--- src/rtl/bus_resp_pkg.sv ---
// Shared types for the bus responder: read FSM states and the posted-write buffer entry.
package bus_resp_pkg;

  localparam int ADDR_W_DEF = 16;
  localparam int DATA_W     = 8;

  typedef enum logic [2:0] {
    IDLE,
    RD_DRAIN,
    RD_REQ,
    RD_WAIT,
    RD_DONE
  } state_t;

  // Entry address field is sized for ADDR_W_DEF; the responder is built with ADDR_W <= ADDR_W_DEF.
  typedef struct packed {
    logic [ADDR_W_DEF-1:0] addr;
    logic [DATA_W-1:0]     data;
  } wbuf_entry_t;

endpackage

--- src/rtl/bus_resp_wbuf.sv ---
// Posted-write FIFO for the bus responder; with BUS_RESP_WRITE_FWD_EN it also reports the
// youngest buffered entry whose address matches look_addr.
module bus_resp_wbuf
  import bus_resp_pkg::*;
#(
  parameter int ADDR_W = ADDR_W_DEF,
  parameter int DEPTH  = 4
) (
  input  logic              clk,
  input  logic              rst,
  input  logic              push,
  input  logic [ADDR_W-1:0] push_addr,
  input  logic [DATA_W-1:0] push_data,
  input  logic              pop,
  output logic              full,
  output logic              empty,
  output logic [ADDR_W-1:0] head_addr,
  output logic [DATA_W-1:0] head_data
`ifdef BUS_RESP_WRITE_FWD_EN
  ,
  input  logic [ADDR_W-1:0] look_addr,
  output logic              hit,
  output logic [DATA_W-1:0] hit_data
`endif
);

  localparam int PW = $clog2(DEPTH);

  wbuf_entry_t   entries [DEPTH];
  logic [PW-1:0] rd_ptr;
  logic [PW-1:0] wr_ptr;
  logic [PW:0]   count;
  logic          pop_ok;
  logic          push_ok;

  assign full      = (count == (PW+1)'(DEPTH));
  assign empty     = (count == '0);
  assign pop_ok    = pop && !empty;
  // A push into a full buffer is accepted when the head leaves on the same edge.
  assign push_ok   = push && (!full || pop_ok);
  assign head_addr = ADDR_W'(entries[rd_ptr].addr);
  assign head_data = entries[rd_ptr].data;

  always_ff @(posedge clk) begin
    if (rst) begin
      rd_ptr <= '0;
      wr_ptr <= '0;
      count  <= '0;
    end else begin
      if (push_ok) wr_ptr <= wr_ptr + 1'b1;
      if (pop_ok)  rd_ptr <= rd_ptr + 1'b1;
      case ({push_ok, pop_ok})
        2'b10:   count <= count + 1'b1;
        2'b01:   count <= count - 1'b1;
        default: count <= count;
      endcase
    end
  end

  always_ff @(posedge clk) begin
    if (push_ok) entries[wr_ptr] <= '{addr: ADDR_W_DEF'(push_addr), data: push_data};
  end

`ifdef BUS_RESP_WRITE_FWD_EN
  logic [PW-1:0] idx;

  // Walk oldest to youngest so the last match wins.
  always_comb begin
    hit      = 1'b0;
    hit_data = '0;
    idx      = rd_ptr;
    for (int i = 0; i < DEPTH; i++) begin
      idx = rd_ptr + PW'(i);
      if (((PW+1)'(i) < count) && (ADDR_W'(entries[idx].addr) == look_addr)) begin
        hit      = 1'b1;
        hit_data = entries[idx].data;
      end
    end
  end
`endif

endmodule

--- src/rtl/bus_responder.sv ---
// Memory-side responder for the core bus: posted writes, RDY-stalled reads, one backing port.
// Optional feature macro: BUS_RESP_WRITE_FWD_EN (read forwarding from the write buffer).
module bus_responder
  import bus_resp_pkg::*;
#(
  parameter int ADDR_W     = ADDR_W_DEF,
  parameter int WBUF_DEPTH = 4,
  parameter int MIN_WAIT   = 0
) (
  input  logic              PHI0,
  input  logic              RES,
  input  logic              CYC,
  input  logic [ADDR_W-1:0] A,
  input  logic              RnW,
  input  logic [DATA_W-1:0] DB_in,
  output logic [DATA_W-1:0] DB_out,
  output logic              RDY,
  output logic              WB_OVF,
  output logic              mem_req,
  output logic              mem_we,
  output logic [ADDR_W-1:0] mem_addr,
  output logic [DATA_W-1:0] mem_wdata,
  input  logic              mem_ack,
  input  logic [DATA_W-1:0] mem_rdata
);

  state_t            state;
  state_t            state_next;
  logic [ADDR_W-1:0] rd_addr;
  logic [DATA_W-1:0] rd_data;
  logic [3:0]        wait_cnt;
  logic              wb_full;
  logic              wb_empty;
  logic [ADDR_W-1:0] head_addr;
  logic [DATA_W-1:0] head_data;
  logic              push;
  logic              pop;
  logic              accept_rd;
  logic              rd_go;
  logic              drain_go;
  logic              done_go;
  logic              fwd_hit;
  logic [DATA_W-1:0] fwd_data;

  bus_resp_wbuf #(
    .ADDR_W (ADDR_W),
    .DEPTH  (WBUF_DEPTH)
  ) u_wbuf (
    .clk       (PHI0),
    .rst       (RES),
    .push      (push),
    .push_addr (A),
    .push_data (DB_in),
    .pop       (pop),
    .full      (wb_full),
    .empty     (wb_empty),
    .head_addr (head_addr),
    .head_data (head_data)
`ifdef BUS_RESP_WRITE_FWD_EN
    ,
    .look_addr (A),
    .hit       (fwd_hit),
    .hit_data  (fwd_data)
`endif
  );

`ifdef BUS_RESP_WRITE_FWD_EN
  localparam bit FWD_EN = 1'b1;
`else
  localparam bit FWD_EN = 1'b0;
  assign fwd_hit  = 1'b0;
  assign fwd_data = '0;
`endif

  always_ff @(posedge PHI0) begin
    if (RES) state <= IDLE;
    else     state <= state_next;
  end

  always_comb begin
    push      = CYC && !RnW;
    pop       = mem_req && mem_we && mem_ack;
    accept_rd = CYC && RnW && RDY;
    // Forwarding makes a missed read alias-free, so it may overtake buffered writes.
    rd_go     = (state == RD_DRAIN) && !mem_req && (FWD_EN || wb_empty);
    drain_go  = !mem_req && !wb_empty && !rd_go && !(FWD_EN && accept_rd && !fwd_hit);

    state_next = state;
    unique case (state)
      IDLE, RD_DONE: begin
        state_next = IDLE;
        if (accept_rd) state_next = fwd_hit ? RD_WAIT : RD_DRAIN;
      end
      RD_DRAIN: if (rd_go) state_next = RD_REQ;
      RD_REQ:   if (mem_req && mem_ack) state_next = (MIN_WAIT == 0) ? RD_DONE : RD_WAIT;
      RD_WAIT:  if (wait_cnt == '0) state_next = RD_DONE;
      default:  state_next = IDLE;
    endcase
    done_go = (state_next == RD_DONE);
  end

  // Control and core/memory-facing outputs.
  always_ff @(posedge PHI0) begin
    if (RES) begin
      RDY       <= 1'b1;
      DB_out    <= '0;
      WB_OVF    <= 1'b0;
      mem_req   <= 1'b0;
      mem_we    <= 1'b0;
      mem_addr  <= '0;
      mem_wdata <= '0;
    end else begin
      if (accept_rd) RDY <= 1'b0;
      if (done_go) begin
        RDY    <= 1'b1;
        DB_out <= (state == RD_REQ) ? mem_rdata : rd_data;
      end
      if (push && wb_full && !pop) WB_OVF <= 1'b1;
      if (mem_req && mem_ack) mem_req <= 1'b0;
      if (rd_go) begin
        mem_req  <= 1'b1;
        mem_we   <= 1'b0;
        mem_addr <= rd_addr;
      end else if (drain_go) begin
        mem_req   <= 1'b1;
        mem_we    <= 1'b1;
        mem_addr  <= head_addr;
        mem_wdata <= head_data;
      end
    end
  end

  // Read address/data capture and slow-ROM wait counter.
  always_ff @(posedge PHI0) begin
    if (accept_rd) begin
      rd_addr  <= A;
      rd_data  <= fwd_data;
      wait_cnt <= '0;
    end
    if ((state == RD_REQ) && mem_req && mem_ack) begin
      rd_data  <= mem_rdata;
      wait_cnt <= 4'(MIN_WAIT - 1);
    end else if (state == RD_WAIT) begin
      wait_cnt <= wait_cnt - 1'b1;
    end
  end

endmodule
--- config.mk ---
export PLATFORM = asap7
export DESIGN_NAME = bus_responder
export DESIGN_NICKNAME = d
export VERILOG_FILES = /design/src/rtl/bus_resp_pkg.sv /design/src/rtl/bus_resp_wbuf.sv /design/src/rtl/bus_responder.sv
export SDC_FILE = /design/constraint.sdc
export NUM_CORES = 1
export LEC_CHECK = 0
export CORE_ASPECT_RATIO = 0.6
export CORE_UTILIZATION = 28
export CORNER = TC
export CTS_CLUSTER_SIZE = 30
export DETAILED_ROUTE_END_ITERATION = 8
export DONT_BUFFER_PORTS = 1
export PLACE_DENSITY = 0.54
export SLEW_MARGIN = 20
export SYNTH_ARGS = -nofsm -noshare
export SYNTH_HDL_FRONTEND = slang
export SYNTH_HIERARCHICAL = 1
export SYNTH_MINIMUM_KEEP_SIZE = 0
export SYNTH_SLANG_ARGS = --single-unit
export TNS_END_PERCENT = 30
--- constraint.sdc ---
# times in ps, capacitances in fF
create_clock -name PHI0 -period 810 [get_ports PHI0]
set_input_delay 202.5 -clock PHI0 [delete_from_list [all_inputs] [get_ports PHI0]]
set_output_delay 202.5 -clock PHI0 [all_outputs]
set_load 5 [all_outputs]
--- asap7_excerpts/config.mk ---
# Some lines of asap7/config.mk
# The design's config.mk overrides what is set with ?=.
export DONT_USE_CELLS          = *x1p*_ASAP7* *xp*_ASAP7*
export DONT_USE_CELLS          += SDF* ICG*
export IO_PLACER_H             ?= M4
export IO_PLACER_V             ?= M5
export PLACE_DENSITY ?= 0.60
export MIN_ROUTING_LAYER       ?= M2
export MIN_CLK_ROUTING_LAYER   ?= M4
export MAX_ROUTING_LAYER       ?= M7
--- asap7_excerpts/tech.lef ---
# Some lines of asap7/lef/asap7_tech_1x_201209.lef
LAYER M2
  TYPE ROUTING ;
  DIRECTION HORIZONTAL ;
  WIDTH 0.018 ;
  PITCH 0.045 0.036 ;
END M2
LAYER M3
  TYPE ROUTING ;
  DIRECTION VERTICAL ;
  PITCH 0.036 ;
  WIDTH 0.018 ;
END M3
LAYER M4
  TYPE ROUTING ;
  DIRECTION HORIZONTAL ;
  PITCH 0.048 ;
  WIDTH 0.024 ;
END M4
LAYER M5
  TYPE ROUTING ;
  DIRECTION VERTICAL ;
  PITCH 0.048 ;
  WIDTH 0.024 ;
END M5
LAYER M6
  TYPE ROUTING ;
  DIRECTION HORIZONTAL ;
  PITCH 0.064 ;
  WIDTH 0.032 ;
END M6
LAYER M7
  TYPE ROUTING ;
  DIRECTION VERTICAL ;
  PITCH 0.064 ;
  WIDTH 0.032 ;
  TYPE ROUTING ;
  DIRECTION VERTICAL ;
END M7
# Some lines of asap7/lef/asap7sc7p5t_28_R_1x_220121a.lef
SITE asap7sc7p5t
  CLASS CORE ;
  SIZE 0.054 BY 0.270 ;
END asap7sc7p5t
--- asap7_excerpts/setRC.tcl ---
# Some lines of asap7/setRC.tcl
# kohm/um and fF/um, for estimates until the routed wires are extracted.
set_layer_rc -layer M2 -resistance 4.62311E-02 -capacitance 1.84542E-01
set_layer_rc -layer M3 -resistance 3.63251E-02 -capacitance 1.53955E-01
set_layer_rc -layer M4 -resistance 2.03083E-02 -capacitance 1.89434E-01
set_layer_rc -layer M5 -resistance 1.93005E-02 -capacitance 1.71593E-01
set_layer_rc -layer M6 -resistance 1.18619E-02 -capacitance 1.76146E-01
set_layer_rc -layer M7 -resistance 1.25311E-02 -capacitance 1.47030E-01
set_wire_rc -signal -resistance 3.23151E-02 -capacitance 1.73323E-01
set_wire_rc -clock -resistance 5.13971E-02 -capacitance 1.44549E-01
--- asap7_excerpts/cells.lib ---
/* Excerpt of the cell library that the flow read, with its values unchanged. It holds, for a
   selection of cell families, the type with the most instances after synthesis (run 1). It also
   covers part of the worst setup path after layout (run 1). Delay tables are given for some arcs of
   that path. Of an arc's conditions, only those that set its delay on the path are kept. Units and
   nominal conditions, the same in each file, are given once. Everything else is left out. */
/* asap7/lib/NLDM/asap7sc7p5t_AO_RVT_TT_nldm_211120.lib.gz */
library (asap7sc7p5t_AO_RVT_TT_nldm_211120) {
  delay_model : table_lookup;
  capacitive_load_unit (1,ff);
  leakage_power_unit : "1pW";
  time_unit : "1ps";
  voltage_unit : "1V";
  nom_temperature : 25;
  nom_voltage : 0.7;
  operating_conditions (PVT_0P7V_25C) {
    process : 1;
    temperature : 25;
    voltage : 0.7;
  }
  lu_table_template (delay_template_7x7_x1) {
    variable_1 : input_net_transition;
    variable_2 : total_output_net_capacitance;
  }
  cell (AO21x1_ASAP7_75t_R) {
    area : 0.08748;
    leakage_power () {
      value : 121.333;
    }
    pin (Y) {
      direction : output;
      function : "(A1 * A2) + (B)";
      max_capacitance : 46.08;
    }
    pin (A1) {
      direction : input;
      capacitance : 0.556025;
    }
    pin (A2) {
      direction : input;
      capacitance : 0.57002;
    }
    pin (B) {
      direction : input;
      capacitance : 0.570737;
    }
  }
  cell (AO21x2_ASAP7_75t_R) {
    area : 0.10206;
    pin (Y) {
      direction : output;
      function : "(A1 * A2) + (B)";
      max_capacitance : 92.16;
      timing () {
        related_pin : "B";
        timing_sense : positive_unate;
        timing_type : combinational;
        when : "(!A1 * A2)";
        cell_rise (delay_template_7x7_x1) {
          index_1 ("5, 10, 20, 40, 80, 160, 320");
          index_2 ("1.44, 2.88, 5.76, 11.52, 23.04, 46.08, 92.16");
          values ( \
            "15.6328, 18.9114, 24.8906, 36.4369, 59.3044, 104.916, 196.065", \
            "17.4474, 20.7418, 26.7015, 38.2107, 61.1493, 106.752, 197.889", \
            "20.6927, 23.9607, 29.9539, 41.5236, 64.4069, 110.035, 201.192", \
            "25.7721, 29.0122, 35.1681, 46.7278, 69.6303, 115.288, 206.426", \
            "32.6044, 36.0854, 42.1554, 53.7693, 76.815, 122.396, 213.526", \
            "41.605, 45.3627, 51.5856, 63.1861, 86.0922, 131.777, 223.035", \
            "52.6921, 56.9721, 63.6187, 75.3216, 98.082, 143.785, 235.046" \
          );
        }
      }
    }
    pin (A1) {
      direction : input;
      capacitance : 0.556339;
    }
    pin (A2) {
      direction : input;
      capacitance : 0.5718;
    }
    pin (B) {
      direction : input;
      capacitance : 0.572446;
    }
  }
}
/* asap7/lib/NLDM/asap7sc7p5t_INVBUF_RVT_TT_nldm_220122.lib.gz */
library (asap7sc7p5t_INVBUF_RVT_TT_nldm_211120) {
  cell (INVx1_ASAP7_75t_R) {
    area : 0.04374;
    leakage_power () {
      value : 51.1588;
    }
    pin (Y) {
      direction : output;
      function : "!A";
      max_capacitance : 46.08;
    }
    pin (A) {
      direction : input;
      capacitance : 0.619928;
    }
  }
}
/* asap7/lib/NLDM/asap7sc7p5t_SEQ_RVT_TT_nldm_220123.lib */
library (asap7sc7p5t_SEQ_RVT_TT_nldm_220123) {
  cell (DFFHQNx1_ASAP7_75t_R) {
    area : 0.2916;
    leakage_power () {
      value : 229.737;
    }
    pin (QN) {
      direction : output;
      function : "IQN";
      max_capacitance : 46.08;
    }
    pin (CLK) {
      direction : input;
      capacitance : 0.474736;
    }
    pin (D) {
      direction : input;
      capacitance : 0.558822;
    }
    ff (IQN,IQNN) {
      clocked_on : "CLK";
      next_state : "!D";
    }
  }
}
/* asap7/lib/NLDM/asap7sc7p5t_SIMPLE_RVT_TT_nldm_211120.lib.gz */
library (asap7sc7p5t_SIMPLE_RVT_TT_nldm_211120) {
  lu_table_template (delay_template_7x7_x1) {
    variable_1 : input_net_transition;
    variable_2 : total_output_net_capacitance;
  }
  cell (OR4x2_ASAP7_75t_R) {
    area : 0.11664;
    pin (Y) {
      direction : output;
      function : "(A) + (B) + (C) + (D)";
      max_capacitance : 92.16;
      timing () {
        related_pin : "D";
        timing_sense : positive_unate;
        timing_type : combinational;
        cell_rise (delay_template_7x7_x1) {
          index_1 ("5, 10, 20, 40, 80, 160, 320");
          index_2 ("1.44, 2.88, 5.76, 11.52, 23.04, 46.08, 92.16");
          values ( \
            "16.8609, 20.2248, 26.286, 37.9019, 60.8405, 106.512, 197.716", \
            "18.5689, 21.8974, 27.9672, 39.5928, 62.5427, 108.21, 199.417", \
            "22.0131, 25.3108, 31.3644, 42.9954, 65.9771, 111.664, 202.84", \
            "27.6771, 31.0464, 37.11, 48.7542, 71.7148, 117.394, 208.603", \
            "35.2663, 38.7085, 44.7874, 56.4046, 79.4264, 125.134, 216.347", \
            "45.2542, 48.9345, 55.1434, 66.7554, 89.7927, 135.674, 226.863", \
            "57.431, 61.5632, 68.0933, 79.7859, 102.531, 148.323, 239.612" \
          );
        }
      }
    }
    pin (A) {
      direction : input;
      capacitance : 0.594252;
    }
    pin (B) {
      direction : input;
      capacitance : 0.551577;
    }
    pin (C) {
      direction : input;
      capacitance : 0.548324;
    }
    pin (D) {
      direction : input;
      capacitance : 0.565738;
    }
  }
}
---- Yosys cells after proc, flatten, opt, wreduce, memory -nomap -nowiden ----
Memories as Yosys holds them, arrays and structs flattened. A register that Yosys moved wholly into a read port is not among the register bits.
Cells that the tools add are included.
word-level totals
  memory bits (read-only) ................. 0
  logic and storage cells ................. 84
  memories ................................ 1
  RAM bits ................................ 96
  register bits after elaboration ......... 74
  input port bits ......................... 37
  bits in latches ......................... 0
memories
  memory          words  bits a word  read ports  clocked after memory_dff  wr ports  RTL line             RTL
  u_wbuf.entries  4      24           1           1                         1         bus_resp_wbuf.sv:29  wbuf_entry_t entries [DEPTH];
operators by class
  add/sub/neg operators ................... 5
  divide/modulo/power cells ............... 0
  multiply operators ...................... 0
  muxes and demuxes ....................... 20
  eq/ne operators ......................... 8
  shift-type cells ........................ 0
  bitwise logic cells ..................... 1
  reductions and logical operators ........ 35
  $lt $le $gt $ge ......................... 0
operators with widths
  operator                                                             number
  16-bit 2-to-1 mux                                                    2
  8-bit 2-to-1 mux                                                     3
  1-bit logical AND                                                    16
  3-bit one-hot mux with 4 select lines                                1
  3-bit == test (second input constant)                                3
  3-bit 2-to-1 mux                                                     3
  4-bit 2-to-1 mux                                                     2
  2-bit nonzero test                                                   4
  3-bit by 2-bit == test with 1-bit output (second input constant)     2
  1-bit logical NOT                                                    6
  3-bit logical NOT                                                    2
  1-bit 2-to-1 mux                                                     6
  3-bit one-hot mux with 2 select lines                                1
  2-bit OR reduction                                                   3
  2-bit by 1-bit adder with 2-bit output (second input constant)       2
  4-bit logical NOT                                                    1
  2-bit 2-to-1 mux                                                     2
  4-bit by 1-bit subtractor with 4-bit output (second input constant)  1
  3-bit by 1-bit adder with 3-bit output (second input constant)       1
  3-bit by 1-bit == test with 1-bit output (second input constant)     1
  3-bit nonzero test                                                   1
  3-bit by 1-bit subtractor with 3-bit output (second input constant)  1
  2-bit by 1-bit == test with 1-bit output (second input constant)     1
  2-bit == test (second input constant)                                1
  other kinds (3)                                                      3

---- Depth between registers and ports, before layout ----
Gate-level depths: netlist (run 1).
  depth after elaboration ................. 7
  mapped depth ............................ 9
  gate-level depth less buffers ........... 6

---- By module ----
The synthesis (run 1) kept the hierarchy.
modules (own cells, without submodules)
  module         area each (um^2)  sequential area each (um^2)  cells each  instances
  bus_resp_wbuf  74.314            30.618                       591         1
  bus_responder  45.300            19.537                       339         1

---- Least setup slack after synthesis (run 1) ----
Ideal clock, no wire load.
  kind .................................... input-to-reg
  start ................................... in mem_ack
  end ..................................... mem u_wbuf/entries[1][22] (netlist bit)
  slack ................................... 400.1 ps
  buffers on the path ..................... 1
  arrival ................................. 389.1 ps
  stages .................................. 6
  cell sequence ........................... AND3x1 > INVx1 > AND4x2 > OR3x2 > BUFx3 > AOI21x1
on the way
  cells in the longest elaborated chain, start to end .. 6
ends and longest elaborated chain
  element                                 RTL line             RTL
  start: declaration                      bus_responder.sv:23  input logic mem_ack,
  1-bit logical AND                       bus_responder.sv:82  pop = mem_req && mem_we && mem_ack;
  1-bit logical AND                       bus_resp_wbuf.sv:38  assign pop_ok = pop && !empty;
  1-bit logical OR                        bus_resp_wbuf.sv:40  assign push_ok = push && (!full || pop_ok);
  1-bit logical AND                       bus_resp_wbuf.sv:40
  1-bit 2-to-1 mux                        bus_resp_wbuf.sv:61  if (push_ok) entries[wr_ptr] <= '{addr: ADDR_W_DEF'(push_addr), data: push_data};
  1-bit 2-to-1 mux (not written as such)  bus_resp_wbuf.sv:61
  end: declaration                        bus_resp_wbuf.sv:29
Every way passes these cells.

---- Worst setup path after layout (run 1) ----
  start ................................... reg mem_req
  end ..................................... mem u_wbuf/entries[1][18] (netlist bit)
on the way
  cells in the longest elaborated chain, start to end .. 7
ends and longest elaborated chain
  element                                 RTL line              RTL
  start: declaration                      bus_responder.sv:19   output logic mem_req,
  start signal: assignment                bus_responder.sv:108  mem_req <= 1'b0;
  start signal: assignment                bus_responder.sv:119  if (mem_req && mem_ack) mem_req <= 1'b0;
  start signal: assignment                bus_responder.sv:121  mem_req <= 1'b1;
  1-bit logical AND (2 in series)         bus_responder.sv:82
  via pop                                 bus_responder.sv:37   logic pop;
  1-bit logical AND                       bus_resp_wbuf.sv:38
  1-bit logical OR                        bus_resp_wbuf.sv:40
  1-bit logical AND                       bus_resp_wbuf.sv:40
  1-bit 2-to-1 mux                        bus_resp_wbuf.sv:61
  1-bit 2-to-1 mux (not written as such)  bus_resp_wbuf.sv:61
The timed path passes the listed nets, and every way through them passes these cells.

---- The excerpt's cells in the synthesized netlist (run 1) ----
cells by type
  library cell      number  total area (um^2)
  DFFHQNx1          172     50.155
  INVx1             148     6.474
  AO21x1            137     11.985
  AO21x2            19      1.939
  OR4x2             2       0.233
  other types (33)  452     48.828
  all cells         930     119.614

---- Worst setup path after layout (run 1), arc by arc ----
Extracted parasitics: loads include the wires, and delays are computed at the effective capacitance, not at the whole load.
launch
  kind .................................... reg-to-reg
  launch clock arrival .................... 78.2 ps
arcs
  library cell  arc      edge in and out  input wire delay (ps)  input transition (ps)  fanout  load capacitance (fF)  arc delay (ps)  output arrival (ps)
  DFFHQNx1      CLK->QN  rise->fall       0.0                    13.5                   18      13.61                  100.7           178.9
  INVx1         A->Y     fall->rise       1.5                    109.1                  2       5.86                   61.9            242.3
  AND3x1        B->Y     rise->rise       0.3                    75.5                   7       5.21                   55.4            298.0
  OR4x2         D->Y     rise->rise       0.7                    53.7                   30      30.61                  81.7            380.4
  BUFx3         A->Y     rise->rise       3.4                    152.3                  48      52.18                  103.3           487.1
  AND4x1        C->Y     rise->rise       14.5                   177.2                  1       0.66                   49.0            550.6
  AO21x2        B->Y     rise->rise       0.1                    16.7                   1       0.64                   17.8            568.4
end of the path
  arrival ................................. 568.5 ps
  required time ........................... 874.1 ps
  slack ................................... 305.7 ps

==> summary.md, run 1 <==
| Metric | Value |
|---|---|
| Yosys reg bits | 172 |
| DIE AREA | 517 sq um |
| Least-Margin Pin Slew | 237 ps |
| Syn nets | 967 |
| Fin nets | 913 |
| Vias | 7,641 |
| Clock Latency Late Sink | 81 ps |
| Core area | 424 sq um |
| CTS tree | done |
| Clk sinks | 172 |
| Postcts setup bufs | 0 |
| FMAX | 1980 MHz |
| Final setup violating endpoints | 0 |
| Combinational family with the most area after synthesis | compound AO/OA/AOI/OAI gates |
| Global-route usage over all layers | 6.04% |
| Clk slew on worst S/H paths | 14 ps |
| Cell Area, Synth | 120 sq um |
| WL/cell | 2.50 um |
| Adder-Cell Fraction of Synth Area | 0% |
| Initial Util | 28.2% |
| Setup CP Type | flop to flop |
| Max_slew headroom | 26.0% |
| M3 wire length | 1.04 mm |
| Pwr per Cell Area | 6130 nW/um^2 |
| Max-Cap Viols | 0 |
| CP startpoint kind | flop |
| # rows | 59 |
| Status | complete, no violations |
| Detailed Route Iter0 Violations | 223 |
| Sequential cell area | 50.2 sq um |
| Largest net degree at the start of global routing | 72 |
| Worst VDD drop | 2.53 mV |
| Fillcell total | 1,878 |
| Most used DFF post-synth | DFFHQNx1 |
| Worst min-delay path class | flop to flop |
| GP Congestion | 0.533 |
| Final Max Tran Viols | 0 |
| Vias in the first global route | 6,571 |
| Asr flop ratio synth | 0% |
| Leak | 110 nW |
| Global-route wire length before repair | 3.86 mm |
| Cell count after synthesis | 930 |
| XOR/XNOR Fraction of Synth Area | 0.268% |
| Hold_buf cts | 0 |
| Drt pass-1 iters | 4 |
| Crit path capture type | flop |
| DRC errors left | 0 |
| CP arrival | 568 ps |
| WL M2 | 1.23 mm |
| Port Buffer Count | 0 |
| Via-to-Cell Ratio | 7.37 |
| CTS max path bufs | 2 |
| Tcrit/Tclk final | 62.3% |
| Setup TNS | 0 ps |
| Chip Width | 28.7 um |
| Final ANT Viol Nets | 0 |
| Die Span Y | 18.0 um |
| H-tree depth | 4 |
| Fin crit period | 504 ps |
| Worst EP required | 874 ps |
| TritonCTS Buffers | 17 |
| Synth unique cells | 38 |
| Final Hold Viols | 0 |
| Total M4 wirelength after detailed routing | 247 um |
| GRT overflow | 0 |
| Critical Path Fanout Max | 48 |
| RSZ-0062 raised after global routing | no |
| Synth warn | 33 |
| Multi-input gate area | 54.4 sq um |
| N_diodes | 0 |
| Total Routed Length | 2.59 mm |
| Share of cells above drive strength 1 | 21.4% |
| # IOs | 73 |
| Simple-gate share of the synthesized area | 16.0% |
| Compound-Gate Fraction of Synth Area | 29.3% |
| Top sig layer | M5 |
| Avg Cell Area, Syn | 0.129 sq um |
| Area grow syn2layout | 3.61% |
| DP HPWL | 1.68 mm |
| Worst hold margin | 53.3 ps |
| Post-CTS sizing | 0 |
| Register area share after synthesis | 41.9% |
| CTS root buf | BUFx8 |
| Clock skew | 6.94 ps |
-- cell usage in the layout, fill, tap and decap left out, drive strengths merged --
cell type / netlist / final
NAND2: 32 / 32
XOR2: 1 / 1
OR5: 2 / 2
AO32: 2 / 2
AND4: 43 / 43
AND3: 14 / 14
BUF: 80 / 37
NAND3: 1 / 1
AOI21: 54 / 54
AO21: 156 / 156
OR2: 1 / 1
OR4: 29 / 29
OA211: 35 / 35
DFFHQN: 172 / 172
OR3: 8 / 8
INV: 152 / 154
OAI21: 13 / 13
NOR2: 56 / 56
OA21: 45 / 45
AO33: 1 / 1
XNOR2: 1 / 1
OA222: 16 / 16
AND2: 8 / 8
AOI211: 8 / 8
-- final timing paths --
kind | start | to | slack (ps) | cells after the start
min | WB_OVF | WB_OVF | 53 | 1
min reg2reg | WB_OVF | WB_OVF | 53 | 1
max | mem_req | u_wbuf/entries[1][18] | 306 | 6
max reg2reg | mem_req | u_wbuf/entries[1][18] | 306 | 6
-- through the flow --
step / setup WS (ps) / util, % / total power [mW] / instance area [sq um] / cells
2_1_floorplan: 400 / - / 0.464 / 120 / 930
3_3_place_gp: 275 / 27.4 / 0.470 / 116 / 1005
3_5_place_dp: 276 / 27.4 / 0.470 / 116 / 1005
4_1_cts: 302 / 29.2 / 0.765 / 124 / 1037
5_1_grt: 281 / 29.2 / 0.779 / 124 / 1037
6_report: 306 / 29.2 / 0.760 / 124 / 1037
-- sequential cells by signal, summed over array words and instances, names as in the netlist, named ones only --
name and flops:
mem_req 1, rd_addr 16, u_wbuf/rd_ptr 2, RDY 1, mem_wdata 8, u_wbuf/entries 96
rd_data 8, mem_addr 16, state 3, DB_out 8, WB_OVF 1, mem_we 1
wait_cnt 4, u_wbuf/wr_ptr 2, u_wbuf/count 3
-- cells in the mapped netlist, types with 8 or more instances --
cell type,count,share of area [%]
AND3x1,13,0.95
AND4x1,42,3.6
AO21x1,137,10
AO21x2,19,1.6
AOI211x1,8,1.2
AOI21x1,54,5.3
BUFx12f,8,1.8
BUFx2,47,2.9
BUFx3,15,1.1
BUFx6f,10,1.2
DFFHQNx1,172,42
INVx1,148,5.4
NAND2x1,30,2.2
NOR2x1,46,3.4
NOR2x2,10,1.2
OA211x2,35,3.4
OA21x2,45,3.8
OA222x2,16,2.3
OAI21x1,13,1.3
OR4x1,27,2.3
-- area by class of cell --
cell class,instances,share of cell area [%]
Inverter,152,5.42
Multi-Input combinational cell,526,43.9
Clock inverter,2,0.118
Sequential cell,172,40.5
Timing Repair Buffer,7,0.494
Clock buffer,30,6.06
Tap cell,148,3.48
-- power by group --
| group | total, mW | leakage (nW) | switching, mW | internal, mW |
|---|---|---|---|---|
| Sequential | 0.352 | 38.8 | 0.0308 | 0.321 |
| Clock | 0.297 | 11.7 | 0.105 | 0.193 |
| Combinational | 0.111 | 59.3 | 0.0505 | 0.0605 |
-- kinds of logic after synthesis --
family,count (synthesis)
AO/OA/AOI/OAI,330
XOR/XNOR,2
flip-flops,172
buffers and inverters,232
AND/OR/NAND/NOR,194
-- critical path: stages (launching register included) --
cell,delay [ps]
DFFHQNx1,101
INVx1,62
AND3x1,55
OR4x2,82
BUFx3,103
AND4x1,49
AO21x2,18
-- per-layer routing --
| metal | GRT usage [%] | vias up |
|---|---|---|
| M1 | - | 3061 |
| M2 | 15.7 | 4165 |
| M3 | 9.86 | 349 |
| M4 | 2.87 | 66 |
| M5 | 1.39 | 0 |
| M6 | 0 | 0 |
| M7 | 0 | - |
Note: power is estimated with default switching activity, not from simulation.
==> inputs of run 2 (changes only) <==
--- a/config.mk
+++ b/config.mk
@@ -5,6 +5,7 @@
 export SDC_FILE = /design/constraint.sdc
 export NUM_CORES = 1
 export LEC_CHECK = 0
+export ABC_AREA = 1
 export CORE_ASPECT_RATIO = 0.6
 export CORE_UTILIZATION = 28
 export CORNER = TC
==> constraint.sdc (replaced) <==
# times in ps, capacitances in fF
create_clock -name PHI0 -period 520 [get_ports PHI0]
set_input_delay 130 -clock PHI0 [delete_from_list [all_inputs] [get_ports PHI0]]
set_output_delay 130 -clock PHI0 [all_outputs]
set_load 5 [all_outputs]
==> summary.md, run 2 <==
| Metric | Value |
|---|---|
| Status | complete, no violations |
| Worst Path Buf+Inv | 2 (unchanged) |
| Fillcell total | 1,822 (-3.0%) |
| RSZ-0062 raised after global routing | no |
| Cell Count, Final, Fillers Out | 1,009 (-2.7%) |
| Via-to-Cell Ratio | 6.78 (-8.0%) |
| Cell Area, Synth | 115 sq um (-3.5%) |
| Clock skew | 6.18 ps (-0.762 ps) |
| Crit-path leading delay family | simple AND/OR/NAND/NOR gates |
| Hold_buf cts | 0 (unchanged) |
| Final instance area | 123 sq um (-0.72%) |
| Leak | 107 nW (-2.9%) |
| CP startpoint kind | flop |
| TritonCTS Buffers | 17 (unchanged) |
| CTS root buf | BUFx8 |
| Postcts setup bufs | 0 (unchanged) |
| M3 wire length | 898 um (-13%) |
| WL/cell | 2.28 um (-8.9%) |
| Max reg flops | 96 (unchanged) |
| Global-route wire length before repair | 3.53 mm (-8.5%) |
| Initial Util | 28.7% (+0.49 points) |
| Slowest CP cell | OR3x1 |
| Final Util | 30.6% (+1.4 points) |
| Most frequent cell after synthesis | DFFHQNx1 |
| Most used DFF post-synth | DFFHQNx1 |
| Clk slew on worst S/H paths | 13 ps (about the same) |
| Critical Path, Cell by Cell | INVx1 -> AND3x1 -> OAI21x1 -> OR3x1 -> BUFx10 -> NOR2x1 -> AOI21x1 |
| Chip Width | 28.2 um (-1.6%) |
| Final ANT Viol Nets | 0 (unchanged) |
| Vias in the first global route | 6,267 (-4.6%) |
| Total M4 wirelength after detailed routing | 155 um (-37%) |
| CP arrival | 436 ps (-133 ps) |
| Critical Path Fanout Max | 40 (-17%) |
| DRC errors left | 0 (unchanged) |
| Post-DP Area | 116 sq um (-0.28%) |
| CTS max path bufs | 2 (unchanged) |
| Worst EP required | 589 ps (-285 ps) |
| Syn nets | 911 (-5.8%) |
| Worst min-delay path class | input port to flop |
| Fin nets | 892 (-2.3%) |
| Core area | 402 sq um (-5.2%) |
| Tcrit/Tclk final | 70.4% (+8.2 points) |
| Clk sinks | 172 (unchanged) |
| Total Routed Length | 2.30 mm (-11%) |
| Most common cell after layout, fill and taps aside | DFFHQNx1 |
| Detailed Route Iter0 Violations | 129 (-42%) |
| Share of the synthesized area in the top cell type | 43.5% (+1.5 points) |
| Max-Cap Viols | 0 (unchanged) |
| Max_slew headroom | 30.2% (+4.2 points) |
| Drt pass-1 iters | 3 (-1) |
| Vias | 6,841 (-10%) |
| CTS tree | done |
| Share of cells above drive strength 1 | 8.66% (-13 points) |
| Largest net degree at the start of global routing | 49 (-32%) |
| GRT overflow | 0 (unchanged) |
| DP HPWL | 1.60 mm (-4.5%) |
| Synth cell count leaders | 172 x DFFHQNx1, 144 x AOI21x1, 126 x NOR2x1, 117 x AO21x1, 91 x INVx1 |
| DIE AREA | 500 sq um (-3.2%) |
| Largest stage delay on the critical path | 68 ps (-36 ps) |
| FMAX | 2730 MHz (+38%) |
| Final Max Tran Viols | 0 (unchanged) |
| Die Span Y | 17.7 um (-1.6%) |
| Avg Cell Area, Syn | 0.132 sq um (+2.7%) |
| Worst hold margin | 47.4 ps (-5.96 ps) |
| Worst VDD drop | 3.64 mV (+44%) |
| Port Buffer Count | 0 (unchanged) |
| Area grow syn2layout | 6.61% |
| Crit path capture type | flop |
| Register area share after synthesis | 43.5% (+1.5 points) |
| Reg with most FFs | u_wbuf/entries |
| GP Congestion | 0.527 (-1.2%) |
| Synth unique cells | 28 (-26%) |
| Asr flop ratio synth | 0% (unchanged) |
| Largest area contributor in the netlist | DFFHQNx1 |
| Synth warn | 33 (unchanged) |
| Sequential cell area | 50.2 sq um (about the same) |
| # rows | 57 (-3.4%) |
| Setup CP Type | flop to flop |
| # IOs | 73 (unchanged) |
| Setup TNS | 0 ps (unchanged) |
| Yosys reg bits | 172 (unchanged) |
| Least-Margin Pin Slew | 223 ps (-13.4 ps) |
| Multi-input gate area | 56.1 sq um (+3.1%) |
| Biggest regs | u_wbuf/entries x96, mem_addr x16, rd_addr x16 |
| N_diodes | 0 (unchanged) |
| Most frequent cells in the layout | 172 x DFFHQNx1, 144 x AOI21x1, 126 x NOR2x1 |
| WL M2 | 1.13 mm (-8.1%) |
| Clock Latency Late Sink | 81 ps (about the same) |
| Pwr per Cell Area | 9370 nW/um^2 (+53%) |
| Post-CTS sizing | 0 (unchanged) |
| Synth area leaders | DFFHQNx1 43%, AOI21x1 15%, NOR2x1 9.6% |
| Final setup violating endpoints | 0 (unchanged) |
| Global-route usage over all layers | 5.68% (-0.36 points) |
| Final Hold Viols | 0 (unchanged) |
| H-tree depth | 4 (unchanged) |
| Cells after DPL | 979 (-2.6%) |
| Fin crit period | 366 ps (-138 ps) |
| Cell count after synthesis | 874 (-6.0%) |
==> run 2: changes by cell type after synthesis, moves of 16 or more <==
| cell | previous run | this run |
|---|---|---|
| OA211x2 | 35 | 9 |
| AOI21x1 | 54 | 144 |
| INVx1 | 148 | 91 |
| OA21x2 | 45 | 7 |
| NOR2x1 | 46 | 126 |
| AO21x2 | 19 | 0 |
| OA222x2 | 16 | 0 |
| AND4x1 | 42 | 1 |
| NAND2x1 | 30 | 67 |
| AO21x1 | 137 | 117 |
| OR4x1 | 27 | 0 |
| BUFx2 | 47 | 26 |
==> run 2: final cells by class <==
cell class	instances	share of cell area, %
multi-input cells	558	45.6
clock buffers	27	5.56
repair buffers	14	1.18
well taps	143	3.39
flip-flops and latches	172	40.8
clock inverters	3	0.201
inverters	92	3.29
==> run 2: cell families after synthesis <==
logic type | count (synthesis) | synth area share [%]
AND/OR/NAND/NOR | 245 | 19.6
buffers and inverters | 144 | 7.92
flip-flops | 172 | 43.5
AO/OA/AOI/OAI | 310 | 28.6
XOR/XNOR | 3 | 0.430
==> run 2: final timing paths <==
check                                 from              endpoint  slack (ps)  cells after the start
worst min-delay path                   RES                mem_we          47                      1
worst max-delay path                mem_we  u_wbuf/entries[1][5]         154                      7
worst max register to register      mem_we  u_wbuf/entries[1][5]         154                      7
worst min register to register  rd_data[2]            rd_data[2]          51                      1
==> run 2: power breakdown <==
| part | internal (mW) | leakage [nW] | switching (mW) |
|---|---|---|---|
| sequential | 0.495 | 38.3 | 0.0434 |
| combinational | 0.0736 | 57.6 | 0.106 |
| clock | 0.274 | 10.8 | 0.162 |
==> run 2: per-stage QoR <==
step	power [mW]	worst slack, ps
2_1_floorplan	0.712	205
3_3_place_gp	0.730	134
3_5_place_dp	0.730	131
4_1_cts	1.16	153
5_1_grt	1.19	131
6_report	1.15	154
==> run 2: per-layer routing <==
layer  vias to the layer above  GRT usage, %  part of all wire (%)
M7                           -             0                     0
M6                           0             0                     0
M5                           0          2.04                   4.7
M4                          84          2.35                   6.7
M3                         245          8.87                    39
M2                        3693          15.0                    49
M1                        2819             -                     -
==> inputs of run 3 (changes only) <==
--- a/config.mk
+++ b/config.mk
@@ -12,7 +12,7 @@
 export CTS_CLUSTER_SIZE = 30
 export DETAILED_ROUTE_END_ITERATION = 8
 export DONT_BUFFER_PORTS = 1
-export PLACE_DENSITY = 0.54
+export PLACE_DENSITY = 0.55
 export SLEW_MARGIN = 20
 export SYNTH_ARGS = -nofsm -noshare
 export SYNTH_HDL_FRONTEND = slang
==> constraint.sdc (replaced) <==
# times in ps, capacitances in fF
create_clock -name PHI0 -period 312 [get_ports PHI0]
set_input_delay 78 -clock PHI0 [delete_from_list [all_inputs] [get_ports PHI0]]
set_output_delay 78 -clock PHI0 [all_outputs]
set_load 5 [all_outputs]
==> summary.md, run 3 (synthesis gave the netlist of run 2 again) <==
| Metric | Value |
|---|---|
| Status | complete, no violations |
| # IOs | 73 (unchanged) |
| Worst min-delay path class | input port to flop |
| Max_slew headroom | 38.7% (+8.5 points) |
| Crit-path leading delay family | flip-flops |
| Worst EP required | 369 ps (-220 ps) |
| GP Congestion | 0.520 (-1.4%) |
| Area grow syn2layout | 11.7% |
| Most frequent cells in the layout | 172 x DFFHQNx1, 144 x AOI21x1, 126 x NOR2x1 |
| Leak | 114 nW (+7.1%) |
| Initial Util | 28.7% (unchanged) |
| Setup CP Type | flop to flop |
| Most common cell after layout, fill and taps aside | DFFHQNx1 |
| Port Buffer Count | 0 (unchanged) |
| GRT overflow | 0 (unchanged) |
| Fillcell total | 1,900 (+4.3%) |
| Biggest regs | u_wbuf/entries x96, mem_addr x16, rd_addr x16 |
| Pwr per Cell Area | 15,600 nW/um^2 (+67%) |
| Crit path capture type | flop |
| Drt pass-1 iters | 4 (+1) |
| CP arrival | 343 ps (-93 ps) |
| Tcrit/Tclk final | 91.7% (+21 points) |
| Vias | 7,085 (+3.6%) |
| Slowest CP cell | DFFHQNx1 |
| Clock skew | 12.0 ps (+5.83 ps) |
| Global-route wire length before repair | 3.64 mm (+3.1%) |
| # rows | 57 (unchanged) |
| Total M4 wirelength after detailed routing | 161 um (+3.9%) |
| CTS max path bufs | 2 (unchanged) |
| Worst Path Buf+Inv | 2 (unchanged) |
| DRC errors left | 0 (unchanged) |
| DP HPWL | 1.63 mm (+1.7%) |
| H-tree depth | 4 (unchanged) |
| WL M2 | 1.23 mm (+8.5%) |
| Final Max Tran Viols | 0 (unchanged) |
| Setup TNS | 0 ps (unchanged) |
| Die Span Y | 17.7 um (unchanged) |
| Worst VDD drop | 4.73 mV (+30%) |
| Final instance area | 129 sq um (+4.8%) |
| Total Routed Length | 2.46 mm (+6.9%) |
| M3 wire length | 984 um (+9.6%) |
| RSZ-0062 raised after global routing | no |
| Multi-input gate area | 56.1 sq um (unchanged) |
| DIE AREA | 500 sq um (unchanged) |
| Core area | 402 sq um (unchanged) |
| Clk sinks | 172 (unchanged) |
| Vias in the first global route | 6,510 (+3.9%) |
| Max-Cap Viols | 0 (unchanged) |
| Max reg flops | 96 (unchanged) |
| TritonCTS Buffers | 17 (unchanged) |
| Clk slew on worst S/H paths | 14 ps (+2 ps) |
| WL/cell | 2.30 um (+1.2%) |
| Post-DP Area | 117 sq um (+1.3%) |
| N_diodes | 0 (unchanged) |
| Post-CTS sizing | 0 (unchanged) |
| Sequential cell area | 50.2 sq um (unchanged) |
| Postcts setup bufs | 0 (unchanged) |
| Clock Latency Late Sink | 85 ps (+4 ps) |
| Detailed Route Iter0 Violations | 104 (-19%) |
| Reg with most FFs | u_wbuf/entries |
| Fin nets | 948 (+6.3%) |
| Fin crit period | 286 ps (-80.3 ps) |
| Final ANT Viol Nets | 0 (unchanged) |
| CP startpoint kind | flop |
| Chip Width | 28.2 um (unchanged) |
| Share of cells above drive strength 1 | 14.3% (+5.6 points) |
| CTS root buf | BUFx8 |
| Final Hold Viols | 0 (unchanged) |
| Via-to-Cell Ratio | 6.65 (-2.0%) |
| CTS tree | done |
| Least-Margin Pin Slew | 196 ps (-27.2 ps) |
| Final setup violating endpoints | 0 (unchanged) |
| FMAX | 3500 MHz (+28%) |
| Global-route usage over all layers | 5.86% (+0.18 points) |
| Largest net degree at the start of global routing | 49 (unchanged) |
| Critical Path, Cell by Cell | NAND2x2 -> NOR2x1 -> INVx1 -> OAI21x1 -> BUFx3 -> NAND2x1 -> AOI21x1 |
| Critical Path Fanout Max | 16 (-60%) |
| Largest stage delay on the critical path | 77 ps (+9 ps) |
-- run 3: cell types whose count changed in the layout (fill, tap and decap cells not counted) --
cell          previous run  this run
BUFx10                   3         0
INVx8                    0         1
CKINVDCx5p33             0         1
CKINVDCx8                0         1
INVx6                    0         2
BUFx6f                   2         9
BUFx3                   11        19
BUFx24                   1         3
CKINVDCx6p67             0         1
BUFx2                    3        43
BUFx4f                   4         1
-- run 3: stage by stage --
step,instances,utilization [%],setup WS [ps],power (mW),hold WS (ps)
after detailed placement,993,29.2,28.2,1.22,51.0
after global routing,1066,32.1,11.7,2.07,-0.105
after global placement,993,29.2,31.6,1.22,50.7
after CTS,1041,31.6,24.8,2.02,0.0328
after floorplan,874,-,9.35,1.19,49.8
final,1066,32.1,26.0,2.02,2.61
-- run 3: final cells by class --
| class | instances | share of cell area [%] |
|---|---|---|
| inverter | 92 | 3.14 |
| sequential | 172 | 38.9 |
| timing repair buffer | 70 | 4.68 |
| clock buffer | 22 | 5.28 |
| multi-input combinational | 558 | 43.5 |
| clock inverter | 9 | 1.25 |
| tap | 143 | 3.23 |
-- run 3: worst paths after layout --
path / cells past startpoint / end / slack [ps] / start
max: 7 / mem_addr[3] / 26 / u_wbuf/count[0]
min: 2 / u_wbuf/entries[1][19] / 3 / A[11]
max reg2reg: 7 / mem_addr[3] / 26 / u_wbuf/count[0]
min reg2reg: 1 / rd_data[6] / 51 / rd_data[6]
-- run 3: timing repair --
item                                    in CTS  in global routing
endpoints found under the hold margin       70                 26
hold buffers                                17                 25
endpoints found under the setup margin       0                  0
-- run 3: per-layer routing --
layer | vias up | global-route usage (%) | share of wire (%)
M4 | 70 | 2.50 | 6.6
M1 | 2931 | - | -
M7 | - | 0 | 0
M2 | 3860 | 15.2 | 50
M3 | 224 | 9.59 | 40
M5 | 0 | 1.77 | 3.3
M6 | 0 | 0 | 0
-- run 3: report_power, final --
| group | switching (mW) | total, mW | internal, mW | leakage, nW |
|---|---|---|---|---|
| Combinational | 0.189 | 0.324 | 0.135 | 63.8 |
| Sequential | 0.0713 | 0.894 | 0.823 | 38.3 |
| Clock | 0.311 | 0.798 | 0.487 | 12.1 |
| Total | 0.571 | 2.02 | 1.44 | 114 |
